$ cat src/rtl/uart_pkg.sv
// Shared definitions for the oversampled UART receiver.
//   - parity mode encodings used by the PARITY_BIT parameter
//   - receiver FSM state encoding
//   - parity_check helper: turns the XOR of data and parity bits into a pass flag
package uart_pkg;

    localparam int PARITY_NONE = 0;
    localparam int PARITY_ODD  = 1;
    localparam int PARITY_EVEN = 2;

    typedef enum logic [2:0] {
        IDLE   = 3'd0,
        START  = 3'd1,
        DATA   = 3'd2,
        PARITY = 3'd3,
        STOP   = 3'd4,
        DONE   = 3'd5
    } uart_state_t;

    // xor_all is the XOR of every data bit and the received parity bit.
    // Odd parity passes when that XOR is 1, even parity when it is 0.
    function automatic logic parity_check(input logic xor_all, input int mode);
        logic ok;
        if (mode == PARITY_ODD) begin
            ok = xor_all;
        end else begin
            ok = ~xor_all;
        end
        return ok;
    endfunction

endpackage

$ cat src/rtl/uart_bit_timer.sv
// Bit-period down-counter for the UART receiver.
// Ports:
//   i_clk, i_rst_n : clock, asynchronous active-low reset
//   load_half      : load the start-bit (half period) delay
//   load_full      : load one full bit period
//   run            : enables tick generation while a frame is in progress
//   tick           : 1-cycle pulse marking the mid-bit sampling point
// The half load is OVERSAMPLE_FACTOR/2 - 2 because the start edge is only seen
// one cycle after the synchronizer output falls and the tick fires on the cycle
// after the counter reaches zero; together this lands the start-bit sample
// 2 + OVERSAMPLE_FACTOR/2 cycles after the raw line edge.
module uart_bit_timer #(
    parameter int OVERSAMPLE_FACTOR = 16
) (
    input  logic i_clk,
    input  logic i_rst_n,
    input  logic load_half,
    input  logic load_full,
    input  logic run,
    output logic tick
);

    localparam int CNT_W = $clog2(OVERSAMPLE_FACTOR);
    localparam logic [CNT_W-1:0] HALF_LOAD = CNT_W'(OVERSAMPLE_FACTOR / 2 - 2);
    localparam logic [CNT_W-1:0] FULL_LOAD = CNT_W'(OVERSAMPLE_FACTOR - 1);
    localparam logic [CNT_W-1:0] CNT_ZERO  = {CNT_W{1'b0}};

    logic [CNT_W-1:0] cnt_q;
    logic [CNT_W-1:0] cnt_d;

    // Next counter value: loads win, otherwise count down and park at zero.
    always_comb begin
        cnt_d = cnt_q;
        if (load_half) begin
            cnt_d = HALF_LOAD;
        end else if (load_full) begin
            cnt_d = FULL_LOAD;
        end else if (cnt_q != CNT_ZERO) begin
            cnt_d = cnt_q - CNT_W'(1);
        end else begin
            cnt_d = cnt_q;
        end
    end

    // Counter register.
    always_ff @(posedge i_clk or negedge i_rst_n) begin
        if (!i_rst_n) begin
            cnt_q <= CNT_ZERO;
        end else begin
            cnt_q <= cnt_d;
        end
    end

    // Every tick in a running frame is followed by a reload or a return to
    // IDLE, so this is a single-cycle pulse.
    assign tick = run && (cnt_q == CNT_ZERO);

endmodule

$ cat src/rtl/uart_rx_oversampled.sv
// Oversampled UART receiver.
// Ports:
//   i_clk, i_rst_n : clock, asynchronous active-low reset
//   rx             : raw serial line (idles high, asynchronous)
//   flush          : clears converted and data_valid at the next edge
//   data           : last completed frame, bit 0 = first bit received
//   converted      : sticky "a frame completed" flag
//   data_valid     : sticky "last frame had good parity and stop bits"
//   busy           : high while a frame is being received
module uart_rx_oversampled
    import uart_pkg::*;
#(
    parameter int FRAME_BITS        = 8,
    parameter int PARITY_BIT        = 0,
    parameter int STOP_BITS         = 1,
    parameter int OVERSAMPLE_FACTOR = 16
) (
    input  logic                  i_clk,
    input  logic                  i_rst_n,
    input  logic                  rx,
    input  logic                  flush,
    output logic [FRAME_BITS-1:0] data,
    output logic                  converted,
    output logic                  data_valid,
    output logic                  busy
);

    localparam bit PAR_EN = (PARITY_BIT == PARITY_ODD) || (PARITY_BIT == PARITY_EVEN);
    localparam int CNT_W  = $clog2(FRAME_BITS + 1);
    localparam logic [CNT_W-1:0] LAST_DATA = CNT_W'(FRAME_BITS - 1);
    localparam logic [CNT_W-1:0] LAST_STOP = CNT_W'(STOP_BITS - 1);
    localparam logic [CNT_W-1:0] CNT_ZERO  = {CNT_W{1'b0}};

    logic                  rx_meta_q, rx_meta_d;
    logic                  rx_sync_q, rx_sync_d;
    logic                  armed_q, armed_d;
    uart_state_t           state_q, state_d;
    logic [CNT_W-1:0]      bit_cnt_q, bit_cnt_d;
    logic [FRAME_BITS-1:0] shift_q, shift_d;
    logic                  par_ok_q, par_ok_d;
    logic                  stop_ok_q, stop_ok_d;
    logic [FRAME_BITS-1:0] data_q, data_d;
    logic                  converted_q, converted_d;
    logic                  data_valid_q, data_valid_d;
    logic                  busy_q, busy_d;

    logic load_half_s;
    logic load_full_s;
    logic run_s;
    logic tick_s;

    uart_bit_timer #(
        .OVERSAMPLE_FACTOR(OVERSAMPLE_FACTOR)
    ) u_bit_timer (
        .i_clk    (i_clk),
        .i_rst_n  (i_rst_n),
        .load_half(load_half_s),
        .load_full(load_full_s),
        .run      (run_s),
        .tick     (tick_s)
    );

    // Receiver FSM, shift register and sticky output flags.
    always_comb begin
        rx_meta_d    = rx;
        rx_sync_d    = rx_meta_q;
        // armed: the line has been seen high since the last start/framing error,
        // so a line stuck low after a bad stop bit cannot retrigger.
        armed_d      = rx_sync_q ? 1'b1 : armed_q;
        state_d      = state_q;
        bit_cnt_d    = bit_cnt_q;
        shift_d      = shift_q;
        par_ok_d     = par_ok_q;
        stop_ok_d    = stop_ok_q;
        data_d       = data_q;
        busy_d       = busy_q;
        load_half_s  = 1'b0;
        load_full_s  = 1'b0;
        run_s        = (state_q != IDLE) && (state_q != DONE);

        // Flush first so a completing frame in the same cycle overrides it.
        if (flush) begin
            converted_d  = 1'b0;
            data_valid_d = 1'b0;
        end else begin
            converted_d  = converted_q;
            data_valid_d = data_valid_q;
        end

        case (state_q)
            IDLE: begin
                if (!rx_sync_q && armed_q) begin
                    state_d     = START;
                    load_half_s = 1'b1;
                    busy_d      = 1'b1;
                    armed_d     = 1'b0;
                    par_ok_d    = 1'b1;
                    stop_ok_d   = 1'b1;
                    bit_cnt_d   = CNT_ZERO;
                end else begin
                    state_d = IDLE;
                end
            end
            START: begin
                if (tick_s && rx_sync_q) begin
                    state_d = IDLE;
                    busy_d  = 1'b0;
                end else if (tick_s) begin
                    state_d     = DATA;
                    load_full_s = 1'b1;
                end else begin
                    state_d = START;
                end
            end
            DATA: begin
                if (tick_s) begin
                    shift_d     = {rx_sync_q, shift_q[FRAME_BITS-1:1]};
                    load_full_s = 1'b1;
                    if (bit_cnt_q == LAST_DATA) begin
                        bit_cnt_d = CNT_ZERO;
                        state_d   = PAR_EN ? PARITY : STOP;
                    end else begin
                        bit_cnt_d = bit_cnt_q + CNT_W'(1);
                    end
                end else begin
                    state_d = DATA;
                end
            end
            PARITY: begin
                if (tick_s) begin
                    par_ok_d    = parity_check((^shift_q) ^ rx_sync_q, PARITY_BIT);
                    load_full_s = 1'b1;
                    state_d     = STOP;
                end else begin
                    state_d = PARITY;
                end
            end
            STOP: begin
                if (tick_s) begin
                    if (!rx_sync_q) begin
                        stop_ok_d = 1'b0;
                        armed_d   = 1'b0;
                    end else begin
                        stop_ok_d = stop_ok_q;
                    end
                    if (bit_cnt_q == LAST_STOP) begin
                        state_d = DONE;
                    end else begin
                        bit_cnt_d   = bit_cnt_q + CNT_W'(1);
                        load_full_s = 1'b1;
                    end
                end else begin
                    state_d = STOP;
                end
            end
            DONE: begin
                data_d       = shift_q;
                converted_d  = 1'b1;
                data_valid_d = par_ok_q && stop_ok_q;
                busy_d       = 1'b0;
                state_d      = IDLE;
            end
            default: begin
                state_d = IDLE;
                busy_d  = 1'b0;
            end
        endcase
    end

    // All state and output registers; reset abandons any frame in progress.
    always_ff @(posedge i_clk or negedge i_rst_n) begin
        if (!i_rst_n) begin
            rx_meta_q    <= 1'b1;
            rx_sync_q    <= 1'b1;
            armed_q      <= 1'b1;
            state_q      <= IDLE;
            bit_cnt_q    <= CNT_ZERO;
            shift_q      <= {FRAME_BITS{1'b0}};
            par_ok_q     <= 1'b1;
            stop_ok_q    <= 1'b1;
            data_q       <= {FRAME_BITS{1'b0}};
            converted_q  <= 1'b0;
            data_valid_q <= 1'b0;
            busy_q       <= 1'b0;
        end else begin
            rx_meta_q    <= rx_meta_d;
            rx_sync_q    <= rx_sync_d;
            armed_q      <= armed_d;
            state_q      <= state_d;
            bit_cnt_q    <= bit_cnt_d;
            shift_q      <= shift_d;
            par_ok_q     <= par_ok_d;
            stop_ok_q    <= stop_ok_d;
            data_q       <= data_d;
            converted_q  <= converted_d;
            data_valid_q <= data_valid_d;
            busy_q       <= busy_d;
        end
    end

    assign data       = data_q;
    assign converted  = converted_q;
    assign data_valid = data_valid_q;
    assign busy       = busy_q;

endmodule

$ cat config.mk
export PLATFORM = ihp-sg13g2
export DESIGN_NAME = uart_rx_oversampled
export DESIGN_NICKNAME = d
export VERILOG_FILES = /design/src/rtl/uart_pkg.sv /design/src/rtl/uart_bit_timer.sv /design/src/rtl/uart_rx_oversampled.sv
export SDC_FILE = /design/constraint.sdc
export NUM_CORES = 1
export LEC_CHECK = 0
export ABC_AREA = 1
export BUFFER_PORTS_ARGS = -buffer_cell sg13g2_buf_4
export CAP_MARGIN = 20
export CORE_MARGIN = 20
export CORE_UTILIZATION = 30
export CTS_CLUSTER_DIAMETER = 80
export CTS_CLUSTER_SIZE = 5
export DETAILED_ROUTE_END_ITERATION = 7
export SLEW_MARGIN = 20
export SYNTH_ARGS = -nofsm -noshare
export SYNTH_HDL_FRONTEND = slang
export SYNTH_SLANG_ARGS = --single-unit
$ cat constraint.sdc
create_clock -name i_clk -period 1.3 [get_ports i_clk]
set_clock_uncertainty 0.1 [all_clocks]
set_input_delay 0.325 -clock i_clk [delete_from_list [all_inputs] [get_ports i_clk]]
set_output_delay 0.325 -clock i_clk [all_outputs]
set_load 0.02 [all_outputs]
# --- Yosys cells after proc, flatten, opt, wreduce, memory -nomap -nowiden ---
# Index checks and enable logic that the tools add are counted.
# Widths: inputs -> output; s select.
word_totals:
  inputBits: 4
  memories: 0
  ramBits: 0
  ff_bits: 35
  latch_bits: 0
  romBits: 0
  output_inout_bits: 11
op_classes:
  n_reduce_logical: 25
  eq_ne: 16
  muxes: 41
  magnitude_cmp: 0
  shifts: 0
  mul: 0
  bitwise: 3
  div: 0
  addsub: 2
op_table:
  columns: ["op", "n"]
  rows:
  - ["$mux 4", 8]
  - ["$mux 1", 19]
  - ["$mux 3", 5]
  - ["$pmux 3 s5", 1]
  - ["$ne 2x2->1 const B", 7]
  - ["$pmux 4 s3", 1]
  - ["$ne 3x3->1 const B", 3]
  - ["$reduce_bool 3->1", 3]
  - ["$logic_not 4->1", 2]
  - ["$reduce_xor 8->1", 1]
  - ["$eq 3x2->1 const B", 2]
  - ["$eq 3x3->1 const B", 2]
  - ["$pmux 1 s2", 3]
  - ["$pmux 1 s3", 2]
  - ["$reduce_and 3->1", 2]
  - ["$reduce_bool 2->1", 3]
  - ["$logic_and 1x1->1", 5]
  - ["$reduce_and 5->1", 1]
  - ["$add 4x1->4 const B", 1]
  - ["$eq 4x3->1 const B", 1]
  - ["$mux 2", 2]
  - ["$reduce_and 2->1", 2]
  - ["$reduce_and 4->1", 1]
  - ["$reduce_bool 4->1", 1]
  - ["other kinds (8)", 9]

# --- Longest topological paths before layout ---
# Gate-level depths: netlist of run 1.
depth:
  depth_word: 8
  ltp_mapped: 10
  mapped_depth_nobuf: 10

# --- Cells and area by module ---
# A second synthesis of run 1 with hierarchy kept.
unflattened:
  hier_cells: 193
  area_unflattened_um2: 3115.3
modules_own_cells:
  columns: ["mod", "area_per_inst_um2", "cells_each", "instances"]
  rows:
  - ["uart_rx_oversampled", 2756.0, 168, 1]
  - ["uart_bit_timer", 359.3, 25, 1]

# --- Worst setup path after synthesis of run 1 ---
# Ideal clock, no wire load.
synth_path:
  path_kind: "flip-flop to flip-flop"
  startpoint: "reg u_bit_timer.cnt_q[1]"
  endpoint: "reg shift_q[5]"
  path_buffers: 2
  required_ns: 1.074
  arrival_ns: 0.844
  path_slack_ns: 0.229
  path_stages_with_launch: 10
  cell_sequence: "dfrbpq_1 nor2_2 nand3_1 buf_4 inv_4 nand2_2 nor2_2 buf_8 nand2_2 o21ai_1"
synth_between:
  elab_chain_cells: 3
synth_rtl:
  columns: ["item", "line", "rtl"]
  rows:
  - ["start, declared", "uart_bit_timer.sv:28", "logic [CNT_W-1:0] cnt_q;"]
  - ["start signal, assigned", "uart_bit_timer.sv:50", "cnt_q <= cnt_d;"]
  - ["$logic_not 4->1", "uart_bit_timer.sv:56", "assign tick = run && (cnt_q == CNT_ZERO);"]
  - ["$logic_and 1x1->1", "uart_bit_timer.sv:56", null]
  - ["$reduce_and 2->1 (no source line)", null, null]
  - ["end signal, assigned", "uart_rx_oversampled.sv:178", "shift_q <= {FRAME_BITS{1'b0}};"]
  - ["end signal, assigned", "uart_rx_oversampled.sv:191", "shift_q <= shift_d;"]
  - ["end, declared", "uart_rx_oversampled.sv:39", "logic [FRAME_BITS-1:0] shift_q, shift_d;"]
# Every way passes these cells.
# A chain may end at the register's enable or synchronous reset.

# --- Worst setup path after layout of run 1 ---
layout_path:
  startpoint: "reg u_bit_timer.cnt_q[0]"
  endpoint: "reg shift_q[4]"
# The elaborated chain is that of the path after synthesis.

==> impl_metrics.csv, run 1 <==
group,metric,value,unit
outcome,status,"finished, final reports clean",
routing,drc_errors,0,
layout,num-fill-cells,648,
placed_design,postPlaceCellArea,3360,um^2
routing,drt_wl_total,4.62,mm
worst_setup_path,path_class,"reg -> reg",
placed_design,hpwlAfterDp,3.48,mm
synth,ys_types,26,
sta,drv_fanout,0,
placed_design,pre_cts_ws,0.0338,ns
grt,grt_pass1_wl,7.77,mm
synth,yosysWarnings,1,
layout,finalNonFillerCells,237,
worst_setup_path,cp_num_cells,9,
sta,worst-slew-pin-transition,0.239,ns
clock_tree,clkSinkCount,35,
grt,grt_pass1_vias,1389,
power_and_ir_drop,p_switching,0.857,mW
layout,layout_commonest_cell,"nand2_1",
routing,vias_per_cell,5.46,
worst_setup_path,max_stage_delay,0.20,ns
synth,avgSynthCellArea,15.9,um^2
sta,hold-worst-slack,0.107,ns
power_and_ir_drop,p_leak,409,nW
layout,seqCellArea,1710,um^2
clock_tree,cts.htree.levels,3,
sta,relSlewSlack,0.905,
placed_design,placedCellCount,221,
sta,fin_crit_sh,0.929,
layout,finish.instance_area,3560,um^2
worst_setup_path,crit_slowest_cell,"dfrbpq_1",
layout,diodes,0,
worst_setup_path,worstPathCellList,"nor2_2, nand3_1, buf_4, inv_4, nand2_2, nor2_2, buf_4, nand2_1, o21ai_1",
clock_tree,path_clk_slew,0.04,ns
worst_setup_path,cpLargestDelayFamily,"simple AND/OR/NAND/NOR gates",
floorplan,start_util,0.310,
routing,routedWlPerCell,19.5,um
layout,multi_input_area,1150,um^2
floorplan,core_area,9910,um^2
sta,fin_crit,1.21,ns
floorplan,dieArea,20000,um^2
power_and_ir_drop,p_seq_frac,0.588,
worst_setup_path,worstPathArrival,1.21,ns
worst_hold_path,hold_class,"reg -> reg",
placed_design,port_buffers,14,
worst_setup_path,cp.required,1.30,ns
worst_setup_path,cp-end-kind,"register",
power_and_ir_drop,powerDensity,955,nW/um^2
clock_tree,tritoncts,"built",
power_and_ir_drop,combPwrFrac,0.258,
worst_setup_path,crit_buf_inv,3,
power_and_ir_drop,clkPwrFrac,0.154,
power_and_ir_drop,switching_share,0.252,
worst_setup_path,worstRegToRegCells,9,
floorplan,rows,26,
layout,area_growth,15.7,%
flow_run,max-cap-violations,0,
grt,antenna_found_initial,0,
grt,grt.overflow.total,0,
power_and_ir_drop,vdd_drop_max,6220,uV
sta,grt_setup_unrepaired,"true",
floorplan,taps,0,
clock_tree,clock_path_buffers,2,
floorplan,die_y,141,um
synth,syn_area,3080,um^2
grt,grt_max_degree,9,
layout,fin_nets,238,
clock_tree,cts-root-buf,"buf_4",
routing,first_pass_iters,4,
synth,synth-seq-cells,35,
synth,postSynthCellCount,193,
worst_hold_path,hold_path_depth,0,
clock_tree,ctsHoldBuffers,0,
power_and_ir_drop,internal-power,2.54,mW
floorplan,pin_count,15,
floorplan,die_w,141,um
synth,yosysSeqAreaShare,0.558,
synth,synthesis.nets,197,
sta,hold_viol_final,0,
routing,ant_nets,0,
worst_setup_path,cp-start-kind,"register",
worst_setup_path,worst-path-max-fanout,7,
clock_tree,cts_buffers,9,
routing,vias,1295,
clock_tree,worstSkewPairLatency,0.22,ns
sta,drv_slew,0,
layout,drive_gt1_frac,0.177,
routing,drt_iter0_drc,46,
sta,setup_slack,0.0919,ns
sta,fmax,0.828,GHz
sta,setup_viol,0,
layout,final_cell_mix,"38 x nand2_1, 35 x dfrbpq_1, 29 x inv_1",
grt,grt_use_total,0.0354,
placed_design,gp_congestion,0.469,
-- area by class of cell --
cell class / count / area share
Clock buffer: 9 / 0.0367
Clock inverter: 5 / 0.00765
Inverter: 27 / 0.0439
Multi-Input combinational cell: 127 / 0.323
Sequential cell: 35 / 0.482
Timing Repair Buffer: 34 / 0.107
-- cells in the mapped netlist --
| master | count | share of area |
|---|---|---|
| a22oi_1 | 3 | 0.011 |
| buf_4 | 1 | 0.0047 |
| xnor2_1 | 4 | 0.019 |
| nand2_1 | 38 | 0.090 |
| a21o_1 | 1 | 0.0041 |
| nand3_1 | 12 | 0.035 |
| buf_8 | 1 | 0.0077 |
| buf_2 | 2 | 0.0059 |
| nor3_1 | 3 | 0.0088 |
| nor2b_1 | 1 | 0.0029 |
| nand2_2 | 3 | 0.011 |
| inv_1 | 24 | 0.042 |
| dfrbpq_1 | 35 | 0.56 |
| o21ai_1 | 18 | 0.053 |
| inv_2 | 2 | 0.0047 |
| nor3_2 | 2 | 0.011 |
| a21oi_2 | 1 | 0.0047 |
| nand2b_2 | 1 | 0.0047 |
| inv_4 | 1 | 0.0035 |
| a21oi_1 | 12 | 0.035 |
| mux2_1 | 1 | 0.0059 |
| nor2_1 | 17 | 0.040 |
| xor2_1 | 3 | 0.014 |
| nor2_2 | 3 | 0.011 |
| nand3b_1 | 1 | 0.0041 |
| nand2b_1 | 3 | 0.0088 |
-- timing repair --
action,CTS,global route
setup endpoints to repair,0,12
resized for setup,0,4
setup buffers,0,2
-- cell families after synthesis --
| logic type | synth area share |
|---|---|
| buffers and inverters | 0.0690 |
| flip-flops | 0.558 |
| multiplexers | 0.00590 |
| AO/OA/AOI/OAI | 0.108 |
| XOR/XNOR | 0.0330 |
| AND/OR/NAND/NOR | 0.227 |
-- metal layers --
metal	part of all wire	track usage	routed length (um)
Metal5	0	0	0
Metal4	0.0078	0	36
Metal3	0.45	0.0558	2080
Metal2	0.54	0.0902	2500
-- registers in the layout, indices dropped and copies added, names as in the netlist --
signal / cells
armed_q: 1
stop_ok_q: 1
state_q: 3
rx_meta_q: 1
u_bit_timer.cnt_q: 4
data: 8
converted: 1
bit_cnt_q: 4
shift_q: 8
busy: 1
rx_sync_q: 1
par_ok_q: 1
data_valid: 1
-- worst register-to-register path: stages, from the launching register on --
cell      delay, ns
dfrbpq_1       0.20
nor2_2         0.09
nand3_1        0.09
buf_4          0.12
inv_4          0.04
nand2_2        0.07
nor2_2         0.13
buf_4          0.15
nand2_1        0.06
o21ai_1        0.04
-- path summary, 6_finish.rpt --
kind	slack (ns)	start	to
worst max-delay path	0.09	u_bit_timer.cnt_q[0]	shift_q[4]
worst min-delay path	0.11	rx_meta_q	rx_sync_q
worst max register to register	0.09	u_bit_timer.cnt_q[0]	shift_q[4]
worst min register to register	0.11	rx_meta_q	rx_sync_q
max in group asynchronous	0.59	i_rst_n	busy
min in group asynchronous	0.21	i_rst_n	bit_cnt_q[1]
-- power by group through the flow --
stage | Clock (mW) | Combinational [mW] | Sequential [mW]
4_1_cts | 0.543 | 0.860 | 2.00
6_report | 0.522 | 0.878 | 2.00
2_1_floorplan | 0 | 0.494 | 2.07
3_3_place_gp | 0 | 0.850 | 2.02
3_5_place_dp | 0 | 0.854 | 2.02
5_1_grt | 0.594 | 0.979 | 2.02
-- stage by stage --
stage / setup TNS, ns / utilization / total power, mW
after floorplan: 0 / - / 2.57
after global placement: 0 / 0.339 / 2.87
after detailed placement: 0 / 0.339 / 2.88
after CTS: 0 / 0.355 / 3.41
after global routing: -0.0169 / 0.359 / 3.60
final: 0 / 0.359 / 3.40
(Power assumes the default switching activity.)
==> inputs of run 2 (changes only) <==
- BUFFER_PORTS_ARGS: -buffer_cell sg13g2_buf_4 -> unset
- DONT_BUFFER_PORTS: unset -> 1
- GPL_ROUTABILITY_DRIVEN: unset -> 0
- SYNTH_HIERARCHICAL: unset -> 1
==> run 2 against run 1 <==
The flow now finishes with violations (setup timing); fmax shrank 9.6%; count of clock-buffer cells in the layout grew 2; global-route usage grew 0.074 points; synthesized cell count is the same; first-iteration DRC count grew 39%; final area grew 1.4%; final cell count grew 0.42%; sequential cell count is the same; sequential power grew 5%; utilization grew 0.34 points; die area grew 0.93%; sequential share of layout area shrank 0.48 points.
==> impl_metrics.csv, run 2 <==
group,metric,value,unit
worst_setup_path,worstPathArrival,1.35,ns
synth,synth_compound_gate_area_share,0.112,
synth,syn_area,3120,um^2
sta,drv_fanout,0,
grt,grt_pass1_wl,7.93,mm
worst_setup_path,worstPathCellList,"inv_8, nand2_2, nor2b_2, nor2b_2, nand2_2, a21oi_2, nor2b_2, nand2_2, inv_2, nand2b_1, a21oi_2",
clock_tree,tritoncts,"built",
layout,area_growth,15.8,%
worst_setup_path,worst-path-max-fanout,6,
worst_setup_path,cp-end-kind,"register",
synth,postSynthCellCount,193,
clock_tree,path_clk_slew,0.04,ns
routing,first_pass_iters,4,
placed_design,placedCellCount,212,
layout,finalNonFillerCells,238,
layout,final_cell_mix,"31 x dfrbpq_1, 28 x buf_1, 26 x inv_1",
synth,synthFlopType,"dfrbpq_1",
clock_tree,clock_path_buffers,2,
synth,synthesis.nets,197,
clock_tree,cts-root-buf,"buf_4",
routing,metal2_length,2.57,mm
power_and_ir_drop,power,3.66,mW
synth,yosysMostFrequentCell,"dfrbpq_1",
placed_design,hpwlAfterDp,3.40,mm
sta,setup_viol,9,
floorplan,taps,0,
synth,synth-seq-cells,35,
placed_design,port_buffers,0,
clock_tree,ctsHoldBuffers,0,
floorplan,rows,26,
routing,routedWlPerCell,21.3,um
layout,drive_gt1_frac,0.265,
synth,netlist.area_leader.share,0.550,
floorplan,pin_count,15,
sta,grt_setup_unrepaired,"true",
clock_tree,clkSinkCount,35,
routing,drc_errors,0,
flow_run,max-cap-violations,0,
synth,yosys-top-cells-area,"dfrbpq_1 55%, nand2_1 6.8%, nor2_1 4.9%",
clock_tree,cts.htree.levels,3,
floorplan,start_util,0.313,
floorplan,die_y,142,um
layout,layout_commonest_cell,"dfrbpq_1",
worst_hold_path,hold_class,"in -> reg",
sta,hold-worst-slack,0.0416,ns
synth,yosysSeqAreaShare,0.550,
sta,fin_crit,1.34,ns
floorplan,die_w,142,um
clock_tree,worstSkewPairLatency,0.23,ns
sta,drv_slew,0,
sta,hold_viol_final,0,
routing,ant_nets,0,
synth,synth_mux_area_frac,0.0116,
power_and_ir_drop,vdd_drop_max,6380,uV
worst_setup_path,crit_slowest_cell,"dfrbpq_2",
placed_design,pre_cts_ws,-0.00894,ns
synth,synth_xor_area_frac,0.0186,
grt,grt_max_degree,36,
grt,antenna_found_initial,0,
sta,worst-slew-pin-transition,0.223,ns
synth,synth_comb_area_leader,"simple AND/OR/NAND/NOR gates",
synth,avgSynthCellArea,16.1,um^2
routing,drt_iter0_drc,64,
outcome,violations,"setup timing",
sta,setup_slack,-0.0364,ns
routing,metal3RoutedLength,2.24,mm
worst_setup_path,cp.required,1.31,ns
grt,grt.overflow.total,0,
power_and_ir_drop,p_leak,414,nW
synth,yosysWarnings,4,
synth,ys_types,25,
routing,drt_wl_total,5.06,mm
routing,vias_per_cell,5.87,
grt,grt_pass1_vias,1358,
worst_setup_path,path_class,"reg -> reg",
synth,yosys-top-cells-count,"35 x dfrbpq_1, 29 x nand2_1, 23 x inv_1",
layout,diodes,0,
sta,fin_crit_sh,1.03,
synth,yosys.area_share.simple,0.236,
clock_tree,cts_buffers,9,
layout,fin_nets,237,
grt,grt_use_total,0.0362,
routing,vias,1397,
power_and_ir_drop,powerDensity,1010,nW/um^2
floorplan,core_area,9950,um^2
sta,fmax,0.748,GHz
synth,synth_top_area_cell,"dfrbpq_1",
outcome,status,"finished with violations",
floorplan,dieArea,20100,um^2
sta,relSlewSlack,0.911,
routing,wl_metal4,251,um
worst_setup_path,cp-start-kind,"register",
worst_setup_path,max_stage_delay,0.22,ns
[run 2: through the flow]
step,instance area [um^2],setup TNS [ns],utilization
2_1_floorplan,3150,-0.953,-
3_3_place_gp,3270,0,0.328
3_5_place_dp,3270,-0.00985,0.328
4_1_cts,3460,0,0.348
5_1_grt,3610,-1.11,0.363
6_report,3610,-0.129,0.363
[run 2: cell type report]
type,count,area (um^2)
Clock buffer,11,145
Timing Repair Buffer,31,259
Clock inverter,5,27.2
Sequential cell,35,1720
Inverter,28,183
Multi-Input combinational cell,128,1270
Fill cell,635,6340
[run 2: timing repair]
item                                    CTS  global route
gates resized for setup                   1            19
pin swaps                                 0             6
setup buffers                             2             8
endpoints found under the setup margin   10            17
[run 2: logic make-up (layout without fill, tap and decap cells)]
group | Yosys count | count (layout)
and+or+nand+nor | 86 | 86
AOI/OAI and AO/OA | 36 | 36
DFF | 35 | 35
buffers and inverters | 30 | 75
xor gates and xnor gates | 4 | 4
muxes | 2 | 2
[run 2: report_power, final]
part / internal (mW) / switching (mW)
Combinational: 0.440 / 0.556
Sequential: 1.91 / 0.206
Clock: 0.282 / 0.266
[run 2: worst paths after layout]
| check | startpoint | to | slack, ns | cells after the start |
|---|---|---|---|---|
| setup / recovery | state_q[2] | bit_cnt_q[2] | -0.04 | 11 |
| hold / removal | rx | rx_meta_q | 0.04 | 1 |
| max in group asynchronous | i_rst_n | data[1] | 0.98 | 0 |
| hold reg to reg | rx_meta_q | rx_sync_q | 0.10 | 0 |
| min in group asynchronous | i_rst_n | bit_cnt_q[3] | 0.09 | 0 |
| setup reg to reg | state_q[2] | bit_cnt_q[2] | -0.04 | 11 |
[run 2: layer usage]
| layer | GRT usage | vias to the layer above | share of wire |
|---|---|---|---|
| Metal1 | - | 735 | - |
| Metal2 | 0.0895 | 623 | 0.51 |
| Metal3 | 0.0589 | 39 | 0.44 |
| Metal4 | 0 | 0 | 0.050 |
| Metal5 | 0 | - | 0 |
[run 2: worst max-delay path, delay by kind of cell, from the launching register on]
kind            cells  cell delay [ns]
simple gates        7             0.65
flops               1             0.22
compound gates      2             0.13
buf+inv             2             0.10
